--- src/rtl/mac_v4_pkg.sv ---
// rtl/mac_v4_pkg.sv - shared widths, constants and types for the mac_v4 multiply-accumulate unit
package mac_v4_pkg;

  localparam int IN_W          = 4;
  localparam int OUT_W         = 10;
  localparam int NUM_TERMS_DEF = 4;
  localparam int CNT_W         = 4;

  localparam logic [OUT_W-1:0] SAT_VAL = 10'd1023;

  typedef logic [IN_W-1:0]   operand_t;
  typedef logic [2*IN_W-1:0] product_t;
  typedef logic [OUT_W-1:0]  acc_t;
  typedef logic [CNT_W-1:0]  cnt_t;

endpackage

--- src/rtl/mac_v4_mult.sv ---
// rtl/mac_v4_mult.sv - combinational unsigned IN_W x IN_W multiplier
module mac_v4_mult
  import mac_v4_pkg::*;
(
  input  logic [IN_W-1:0]   i_a,
  input  logic [IN_W-1:0]   i_b,
  output logic [2*IN_W-1:0] o_prod
);

  product_t w_a_ext;
  product_t w_b_ext;

  // Operands are widened first so the product keeps its full 2*IN_W bits.
  assign w_a_ext = {{IN_W{1'b0}}, i_a};
  assign w_b_ext = {{IN_W{1'b0}}, i_b};
  assign o_prod  = w_a_ext * w_b_ext;

endmodule

--- src/rtl/mac_v4.sv ---
// rtl/mac_v4.sv - windowed unsigned MAC; define MAC_V4_SAT_EN for saturating accumulation
module mac_v4
  import mac_v4_pkg::*;
#(
  parameter int NUM_TERMS = NUM_TERMS_DEF
) (
  input  logic             clk,
  input  logic             rst_n,
  input  logic [IN_W-1:0]  in1_IFM,
  input  logic [IN_W-1:0]  in2_IFM,
  input  logic             in_valid,
  output logic [OUT_W-1:0] out,
  output logic             out_valid
);

  localparam cnt_t LAST_CNT = cnt_t'(NUM_TERMS - 1);

  acc_t     r_acc;
  cnt_t     r_cnt;
  acc_t     r_out;
  logic     r_out_valid;

  product_t w_prod;
  acc_t     w_prod_ext;
  acc_t     w_sum;
  logic     w_last;

  mac_v4_mult u_mult (
    .i_a    (in1_IFM),
    .i_b    (in2_IFM),
    .o_prod (w_prod)
  );

  assign w_prod_ext = {{(OUT_W - 2*IN_W){1'b0}}, w_prod};
  assign w_last     = (r_cnt == LAST_CNT);

`ifdef MAC_V4_SAT_EN
  logic [OUT_W:0] w_sum_wide;

  // Carry out of the accumulator clamps to full scale; a clamped acc stays
  // clamped because any further carry clamps again.
  assign w_sum_wide = {1'b0, r_acc} + {1'b0, w_prod_ext};
  assign w_sum      = w_sum_wide[OUT_W] ? SAT_VAL : w_sum_wide[OUT_W-1:0];
`else
  assign w_sum = r_acc + w_prod_ext;
`endif

  always_ff @(posedge clk or negedge rst_n) begin
    if (!rst_n) begin
      r_acc       <= '0;
      r_cnt       <= '0;
      r_out       <= '0;
      r_out_valid <= 1'b0;
    end else begin
      r_out_valid <= 1'b0;
      if (in_valid) begin
        if (w_last) begin
          r_out       <= w_sum;
          r_out_valid <= 1'b1;
          r_acc       <= '0;
          r_cnt       <= '0;
        end else begin
          r_acc <= w_sum;
          r_cnt <= r_cnt + cnt_t'(1);
        end
      end
    end
  end

  assign out       = r_out;
  assign out_valid = r_out_valid;

endmodule

--- config.mk ---
export PLATFORM = ihp-sg13g2
export DESIGN_NAME = mac_v4
export DESIGN_NICKNAME = d
export VERILOG_FILES = /design/src/rtl/mac_v4_pkg.sv /design/src/rtl/mac_v4_mult.sv /design/src/rtl/mac_v4.sv
export SDC_FILE = /design/constraint.sdc
export NUM_CORES = 1
export LEC_CHECK = 0
export BUFFER_PORTS_ARGS = -buffer_cell sg13g2_buf_4
export CAP_MARGIN = 20
export CORE_MARGIN = 20
export CORE_UTILIZATION = 40
export CTS_CLUSTER_DIAMETER = 200
export CTS_CLUSTER_SIZE = 8
export DETAILED_ROUTE_END_ITERATION = 12
export PLACE_DENSITY_LB_ADDON = 0.05
export RECOVER_POWER = 50
export SLEW_MARGIN = 5
export SYNTH_ARGS = -nofsm -noshare
export SYNTH_HDL_FRONTEND = slang
export SYNTH_SLANG_ARGS = --single-unit
--- constraint.sdc ---
create_clock -name clk -period 2.63 [get_ports clk]
set_input_delay 0.1315 -clock clk [delete_from_list [all_inputs] [get_ports clk]]
set_output_delay 0.1315 -clock clk [all_outputs]
set_load 0.1 [all_outputs]
## Word-level counts from Yosys, hierarchy flattened

Index checks and enable logic that the tools add are counted.

- Add/sub/neg operators: 2
- $mul: 1
- Div/mod/pow operators: 0
- Order comparisons: 0
- Eq/ne operators: 1
- Shift-type cells: 0
- Muxes and demuxes: 4
- Bitwise logic cells: 0
- Reductions and logical operators: 1

Operator list:

| kind | count |
|---|---|
| $add A10 B8 Y10 | 1 |
| $mux W10 | 1 |
| $mul A4 B4 Y8 | 1 |
| $add A4 B1 Y4 const B | 1 |
| $eq A4 B2 Y1 const B | 1 |
| $mux W4 | 1 |
| $mux W1 | 2 |
| $reduce_and A2 Y1 | 1 |

- Flip-flop bits (word level): 25
- Bits in latches: 0
- RAM bits: 0
- Bits in read-only memories: 0
- Input port bits: 11
- Output and inout port bits: 11
- Memories: 0

## Longest topological paths before layout

Gate-level depths: netlist of the first run.

- Word-level depth: 3
- Depth in mapped cells: 14
- Gate-level depth less buffers: 12

## By module

Synthesis of the first run repeated with hierarchy kept, for this count alone.

- Cells, all modules: 313
- Area, all modules: 4180.0 µm²

Modules (own cells, without submodules):

| module | instances | cells an instance | area each (µm²) | seq. area each (µm²) |
|---|---|---|---|---|
| mac_v4 | 1 | 202 | 2968.2 | 1224.7 |
| mac_v4_mult | 1 | 111 | 1211.7 | 0.0 |

## Worst setup path after synthesis of the first run

No wires, ideal clock.

- Path kind: input to register
- From: input port in2_IFM[2]
- To: register r_out[7], in the netlist out[7]
- Setup time: 126 ps
- Arrival time: 1915 ps
- Data required time: 2504 ps
- Setup slack: 589 ps
- Stages: 13
- Buffers on the path: 1
- Cell sequence: buf_2 > xor2_1 > nor2_1 > nor3_1 > xnor2_1 > o21ai_1 > nand4_1 > a221oi_1 > or3_1 > and4_1 > nor3_2 > xnor2_1 > mux2_1

- Longest elaborated chain between the ends: 2

Ends and longest elaborated chain:

| element | line | RTL |
|---|---|---|
| start: declaration | mac_v4.sv:10 | `input logic [IN_W-1:0] in2_IFM,` |
| $mul A4 B4 Y8 | mac_v4_mult.sv:16 | `assign o_prod = w_a_ext * w_b_ext;` |
| $add A10 B8 Y10 | mac_v4.sv:45 | `assign w_sum = r_acc + w_prod_ext;` |
| end signal: assignment | mac_v4.sv:58 | `r_out <= w_sum;` |
| end: declaration | mac_v4.sv:20 | `acc_t r_out;` |

Every way passes these cells.
A chain may end at the register's enable or synchronous reset.

## Worst setup path after layout of the first run

- From: input port in1_IFM[2]
- To: register r_out[9], in the netlist out[9]

- Longest elaborated chain between the ends: 2

Ends and longest elaborated chain:

| element | line | RTL |
|---|---|---|
| start: declaration | mac_v4.sv:9 | `input logic [IN_W-1:0] in1_IFM,` |
| $mul A4 B4 Y8 | mac_v4_mult.sv:16 |  |
| $add A10 B8 Y10 | mac_v4.sv:45 |  |

Every way passes these cells.

==> results.sh, run 1 <==
export IMPL_syn_area_sq_um=4240
export IMPL_cts_root_buf="buf_4"
export IMPL_via_per_inst=6.14
export IMPL_fillers=671
export IMPL_yosys_top_cells_area="dfrbpq_1, xnor2_1, o21ai_1"
export IMPL_use_metal3=0.0928
export IMPL_ir_worst_vdd_uv=3900
export IMPL_crit_fanout=8
export IMPL_core_sq_um=10100
export IMPL_route_detailed_drc=0
export IMPL_syn_avg_cell_area_sq_um=13.4
export IMPL_port_buffers=21
export IMPL_cts_hold_buf=0
export IMPL_cap_violations=0
export IMPL_critPathLaunchType="input pin"
export IMPL_hold_viol=0
export IMPL_synth_commonest_cells="nand2_1, o21ai_1, nor2_1, a21oi_1, dfrbpq_1"
export IMPL_p_sw_uw=765
export IMPL_grt_use_metal4=0
export IMPL_synthDistinctLibCells=35
export IMPL_antenna_found_initial=0
export IMPL_setup_tns_ns=0
export IMPL_path_clk_slew_ns=0.05
export IMPL_clockBufferDepth=2
export IMPL_h_tree_depth=2
export IMPL_cts_sinks=25
export IMPL_internal_power_uw=1120
export IMPL_cts_tree="done"
export IMPL_grt_overflow_total=0
export IMPL_rsz0062_at_grt="no"
export IMPL_power_density_nw_per_um2=410
export IMPL_busiest_layer="Metal2"
export IMPL_area_growth_pct=8.43
export IMPL_synth_seq_cells=25
export IMPL_row_count=26
export IMPL_postRouteAntennaNets=0
export IMPL_place_congestion=0.468
export IMPL_stdcell_count=357
export IMPL_rr_endpoint="out[9]"
export IMPL_holdPathStages=3
export IMPL_cts_buffers=5
export IMPL_regArea_sq_um=1220
export IMPL_dp_cells=349
export IMPL_r2r_start="r_acc[0]"
export IMPL_max_freq_ghz=0.437
export IMPL_ys_seq_area_frac=0.289
export IMPL_timing_reg2reg_worst_path_depth=12
export IMPL_crit_arrival_ns=2.36
export IMPL_grt_pass1_wl_mm=13.0
export IMPL_power_share_clock=0.084
export IMPL_multiInputGateArea_sq_um=2720
export IMPL_layout_drive_gt1_share=0.0924
export IMPL_skew_ns=0.00391
export IMPL_die_x_um=143
export IMPL_cp_end_kind="flip-flop"
export IMPL_hold_ws_ns=0.181
export IMPL_p_seq_frac=0.430
export IMPL_hpwl_mm=6.35
export IMPL_ys_flop_type="dfrbpq_1"
export IMPL_pwr_share_comb=0.486
export IMPL_sw_frac_of_total=0.405
export IMPL_start_util=0.420
export IMPL_fp_dieArea_sq_um=20400
export IMPL_wl_metal4_um=62
export IMPL_vias=2192
export IMPL_nNetsFinal=367
export IMPL_ys_warn_count=1
export IMPL_cellLeakagePower_uw=0.354
export IMPL_ctsResizeCount=0
export IMPL_synth_fp_nets=327
export IMPL_hp_start="in_valid"
export IMPL_post_cts_setup_buffers=0
export IMPL_whs_endpoint="r_cnt[2]"
export IMPL_grt_usage=0.0544
export IMPL_final_max_slew_violation_count=0
export IMPL_io_pins=22
export IMPL_fin_crit_sh=0.869
export IMPL_tightest_slew_ns=0.420
export IMPL_finalPower_uw=1890
export IMPL_gr_usage_metal2=0.129
export IMPL_drt_initial_drc_count=60
export IMPL_min_path_type="input pin to flip-flop"
export IMPL_insertion_delay_ns=0.20
export IMPL_syn_instance_count=316
export IMPL_crit_required_ns=2.70
export IMPL_slew_headroom=0.832
export IMPL_post_route_util=0.455
export IMPL_grt_pass1_vias=2275
export IMPL_timing_reg2reg_setup_slack_ns=0.41
export IMPL_period_needed_ns=2.29
export IMPL_taps=0
export IMPL_status="finished clean"
export IMPL_drt_pass1_iterations=6
export IMPL_synth_top_area_share=0.289
export IMPL_grt_start_max_net_pins=9
export IMPL_diodes=0
export IMPL_path_class="input pin to flip-flop"
export IMPL_metal2_length_mm=4.16
export IMPL_die_h_um=143
export IMPL_wl_per_cell_um=21.9
export IMPL_synth_top_area_cell="dfrbpq_1"
export IMPL_finalWirelength_mm=7.81
export IMPL_dr_wl_metal3_mm=3.59
export IMPL_drv_fanout=0
export IMPL_synth_most_common_cell="nand2_1"
export IMPL_setup_viol=0
## layer usage
layer | share of wire | vias up
Metal5 | 0 | -
Metal4 | 0.0079 | 0
Metal3 | 0.46 | 18
Metal2 | 0.53 | 968
Metal1 | - | 1206
## how the worst max path moves through the flow
stage	start	end	slack (ns)	depth (start not counted)
finish	in1_IFM[2]	out[9]	0.34	15
global route	in1_IFM[2]	out[9]	0.13	16
global placement	in1_IFM[2]	r_acc[9]	0.22	15
detailed placement	in1_IFM[2]	r_acc[9]	0.15	15
floorplan	in2_IFM[2]	out[7]	0.59	13
CTS	in1_IFM[2]	out[9]	0.36	15
## state kept, by name (all words and copies together) (netlist names)
signal and flops:
r_acc 10, r_cnt 4, out 10, out_valid 1
## final cells by class
class,instances,area share
multi-input cells,263,0.593
clock buffers,5,0.0158
clock inverters,3,0.00355
inverters,12,0.0142
repair buffers,49,0.107
flip-flops and latches,25,0.266
## cell usage in the layout, fill, tap and decap left out
master	instances
nor4_1	3
or3_1	2
nor2b_1	6
o21ai_1	31
a21oi_1	25
or2_1	5
nand2_1	32
nand4_1	6
nand2_2	2
nand3b_1	9
nor3_1	5
and2_1	8
a221oi_1	7
nand2b_1	18
a21o_2	1
nor2_1	26
and3_1	1
xor2_1	8
and4_1	3
nand3_1	10
or4_1	4
and3_2	1
nor3_2	2
a21o_1	8
dfrbpq_1	25
buf_4	24
mux2_2	2
a22oi_1	9
mux2_1	4
and2_2	1
xnor2_1	24
buf_1	30
inv_1	15
## power by group through the flow
stage               Clock, uW  Sequential, uW  Combinational, uW
floorplan                   0            1030                487
global placement            0             820                920
detailed placement          0             820                921
CTS                       166             814                924
global route              179             827                990
finish                    159             812                916
## worst max-delay path, cell delays in order
cell      delay, ns
buf_4          0.07
buf_1          0.16
buf_1          0.18
nand4_1        0.14
o21ai_1        0.17
nand2b_1       0.11
mux2_2         0.19
a21oi_1        0.14
o21ai_1        0.14
a221oi_1       0.26
or4_1          0.18
a22oi_1        0.11
nor3_2         0.16
xnor2_1        0.12
a21oi_1        0.08
## per-stage QoR
stage / instance area (sq um) / worst slack, ns
floorplan: 4240 / 0.589
global placement: 4520 / 0.222
detailed placement: 4520 / 0.148
CTS: 4610 / 0.361
global route: 4600 / 0.132
finish: 4600 / 0.344
## logic make-up (layout without fill, tap and decap cells)
kind of cell,after synthesis,count (layout),synth area share
compound gates,81,81,0.194
xor+xnor,32,32,0.110
buf+inv,28,69,0.0685
flops,25,25,0.289
mux,6,6,0.0265
simple gates,144,144,0.312
No activity file was read; power rests on OpenSTA's default activity.
==> inputs of run 2 (changes only) <==
ABC_AREA = 1   (was default)
==> run 2 against run 1 <==
Clock skew fell by 0.00078 ns. Die area is 20% lower. Core utilization up 2.0 points. Total power is 3.5% lower. Largest cell class unchanged. Sequential power is 2% higher. Combinational power decreased by 8.7%. Sequential share of layout area grew 8.6 points. Synthesized cell count is 31% lower. Global-route usage down 0.93 points. Final cell count down 30%.
==> results.sh, run 2 <==
export IMPL_status="finished clean"
export IMPL_final_common_cell="nand2_1"
export IMPL_die_x_um=128
export IMPL_rsz0062_at_grt="no"
export IMPL_setup_tns_ns=0
export IMPL_fillers=451
export IMPL_ir_worst_vdd_uv=7270
export IMPL_cts_buffers=5
export IMPL_cts_root_buf="buf_4"
export IMPL_via_per_inst=5.43
export IMPL_synthDistinctLibCells=23
export IMPL_die_h_um=128
export IMPL_nNetsFinal=259
export IMPL_place_area_sq_um=3420
export IMPL_cts_tree="done"
export IMPL_critPathBufInv=2
export IMPL_route_detailed_drc=0
export IMPL_critPathLaunchType="input pin"
export IMPL_grt_usage=0.0451
export IMPL_synth_most_common_cell="nand2_1"
export IMPL_drt_initial_drc_count=46
export IMPL_ys_flop_type="dfrbpq_1"
export IMPL_crit_fanout=4
export IMPL_fp_dieArea_sq_um=16400
export IMPL_hpwl_mm=4.12
export IMPL_clockBufferDepth=2
export IMPL_cp_cell_sequence="buf_4 > nand2_2 > xnor2_1 > xnor2_1 > nand2_1 > nor2b_1 > xnor2_1 > nor2_1 > a21oi_2 > inv_1 > a21oi_1 > o21ai_1 > nand2_1 > nand2_2 > nand2_2 > nand2_2 > nand2_2 > nand2_2 > xor2_1 > nand2_1 > o21ai_1"
export IMPL_yosys_top_cells_area="dfrbpq_1, xnor2_1, nand2_1"
export IMPL_synth_commonest_cells="nand2_1, dfrbpq_1, xnor2_1, nand3_1, inv_1"
export IMPL_final_max_slew_violation_count=0
export IMPL_syn_area_sq_um=3100
export IMPL_cpMostUsedCell="nand2_2"
export IMPL_grt_pass1_vias=1477
export IMPL_crit_arrival_ns=1.88
export IMPL_diodes=0
export IMPL_hold_ws_ns=0.170
export IMPL_ctsResizeCount=0
export IMPL_cpPeakStageDelay_ns=0.16
export IMPL_finalWirelength_mm=4.89
export IMPL_core_sq_um=7300
export IMPL_row_count=22
export IMPL_crit_required_ns=2.69
export IMPL_grt_start_max_net_pins=9
export IMPL_cts_hold_buf=0
export IMPL_post_cts_setup_buffers=0
export IMPL_wl_per_cell_um=19.6
export IMPL_path_class="input pin to flip-flop"
export IMPL_port_buffers=21
export IMPL_crit_family="simple AND/OR/NAND/NOR gates"
export IMPL_insertion_delay_ns=0.19
export IMPL_io_pins=22
export IMPL_drt_pass1_iterations=4
export IMPL_synth_seq_cells=25
export IMPL_timing_reg2reg_setup_slack_ns=0.98
export IMPL_slew_headroom=0.833
export IMPL_hold_viol=0
export IMPL_layout_drive_gt1_share=0.169
export IMPL_synth_top_area_share=0.395
export IMPL_synth_fp_nets=228
export IMPL_drv_fanout=0
export IMPL_min_path_type="input pin to flip-flop"
export IMPL_grt_pass1_wl_mm=8.32
export IMPL_skew_ns=0.00313
export IMPL_synth_top_area_cell="dfrbpq_1"
export IMPL_grt_overflow_total=0
export IMPL_cap_violations=0
export IMPL_final_cell_mix="nand2_1, dfrbpq_1, inv_1, xnor2_1, nand3_1"
export IMPL_max_freq_ghz=0.549
export IMPL_finalInstanceArea_sq_um=3470
export IMPL_slowest_stage="o21ai_1"
export IMPL_path_clk_slew_ns=0.05
export IMPL_area_growth_pct=11.9
export IMPL_start_util=0.425
export IMPL_antenna_found_initial=0
export IMPL_ys_seq_area_frac=0.395
export IMPL_power_density_nw_per_um2=524
export IMPL_syn_avg_cell_area_sq_um=14.3
export IMPL_setup_viol=0
export IMPL_postRouteAntennaNets=0
export IMPL_cp_end_kind="flip-flop"
export IMPL_h_tree_depth=2
export IMPL_tightest_slew_ns=0.419
export IMPL_cts_sinks=25
export IMPL_taps=0
export IMPL_ys_warn_count=1
export IMPL_place_congestion=0.490
export IMPL_vias=1353
export IMPL_fin_crit_sh=0.692
export IMPL_period_needed_ns=1.82
export IMPL_syn_instance_count=217
export IMPL_cellLeakagePower_uw=0.254
[run 2: changes by cell type in the layout (fill, tap and decap cells not counted), moves of 6 or more]
| cell | previous run | this run |
|---|---|---|
| a21oi_1 | 25 | 6 |
| buf_1 | 30 | 11 |
| o21ai_1 | 31 | 12 |
| nand2b_1 | 18 | 4 |
| nand2_2 | 2 | 15 |
| nand3_1 | 10 | 22 |
| nor2_1 | 26 | 15 |
| a22oi_1 | 9 | 0 |
| inv_1 | 15 | 24 |
| nand3b_1 | 9 | 0 |
| a21o_1 | 8 | 1 |
| a221oi_1 | 7 | 0 |
| nand4_1 | 6 | 0 |
[run 2: cell type report]
cell class	instances	area [sq um]	area share
clock buffers	5	72.6	0.0209
clock inverters	3	16.3	0.00470
inverters	23	129	0.0371
multi-input cells	166	1720	0.495
flip-flops and latches	25	1220	0.353
repair buffers	27	312	0.0899
[run 2: report_power, final]
part           switching [uW]  internal, uW
clock network            81.2          73.7
registers                69.3           760
logic                     540           296
total                     691          1130
[run 2: cell families after synthesis]
family / share of synthesized area
compound gates: 0.0661
xor+xnor: 0.150
buf+inv: 0.0515
flops: 0.395
mux: 0.0526
simple gates: 0.285
[run 2: stage by stage]
stage / utilization / cells / worst slack [ns] / power, uW
after detailed placement: 0.468 / 241 / 0.614 / 1690
after CTS: 0.480 / 249 / 0.807 / 1850
after global routing: 0.475 / 249 / 0.598 / 1930
after floorplan: - / 217 / 0.930 / 1490
final: 0.475 / 249 / 0.809 / 1820
after global placement: 0.468 / 241 / 0.650 / 1680
[run 2: worst paths after layout]
| check | cells after the start | start | endpoint |
|---|---|---|---|
| max reg2reg | 16 | r_acc[0] | r_acc[8] |
| min reg2reg | 1 | r_cnt[0] | r_cnt[0] |
| min | 2 | in_valid | r_acc[7] |
| max | 21 | in2_IFM[2] | r_acc[8] |
| max in group asynchronous | 2 | rst_n | r_acc[7] |
| min in group asynchronous | 1 | rst_n | r_acc[4] |
[run 2: routing by layer]
metal	GRT usage	vias to the layer above	wire [um]	part of all wire
Metal1	-	770	-	-
Metal4	0	0	30	0.0061
Metal5	0	-	0	0
Metal2	0.111	567	2690	0.55
Metal3	0.0737	16	2170	0.44
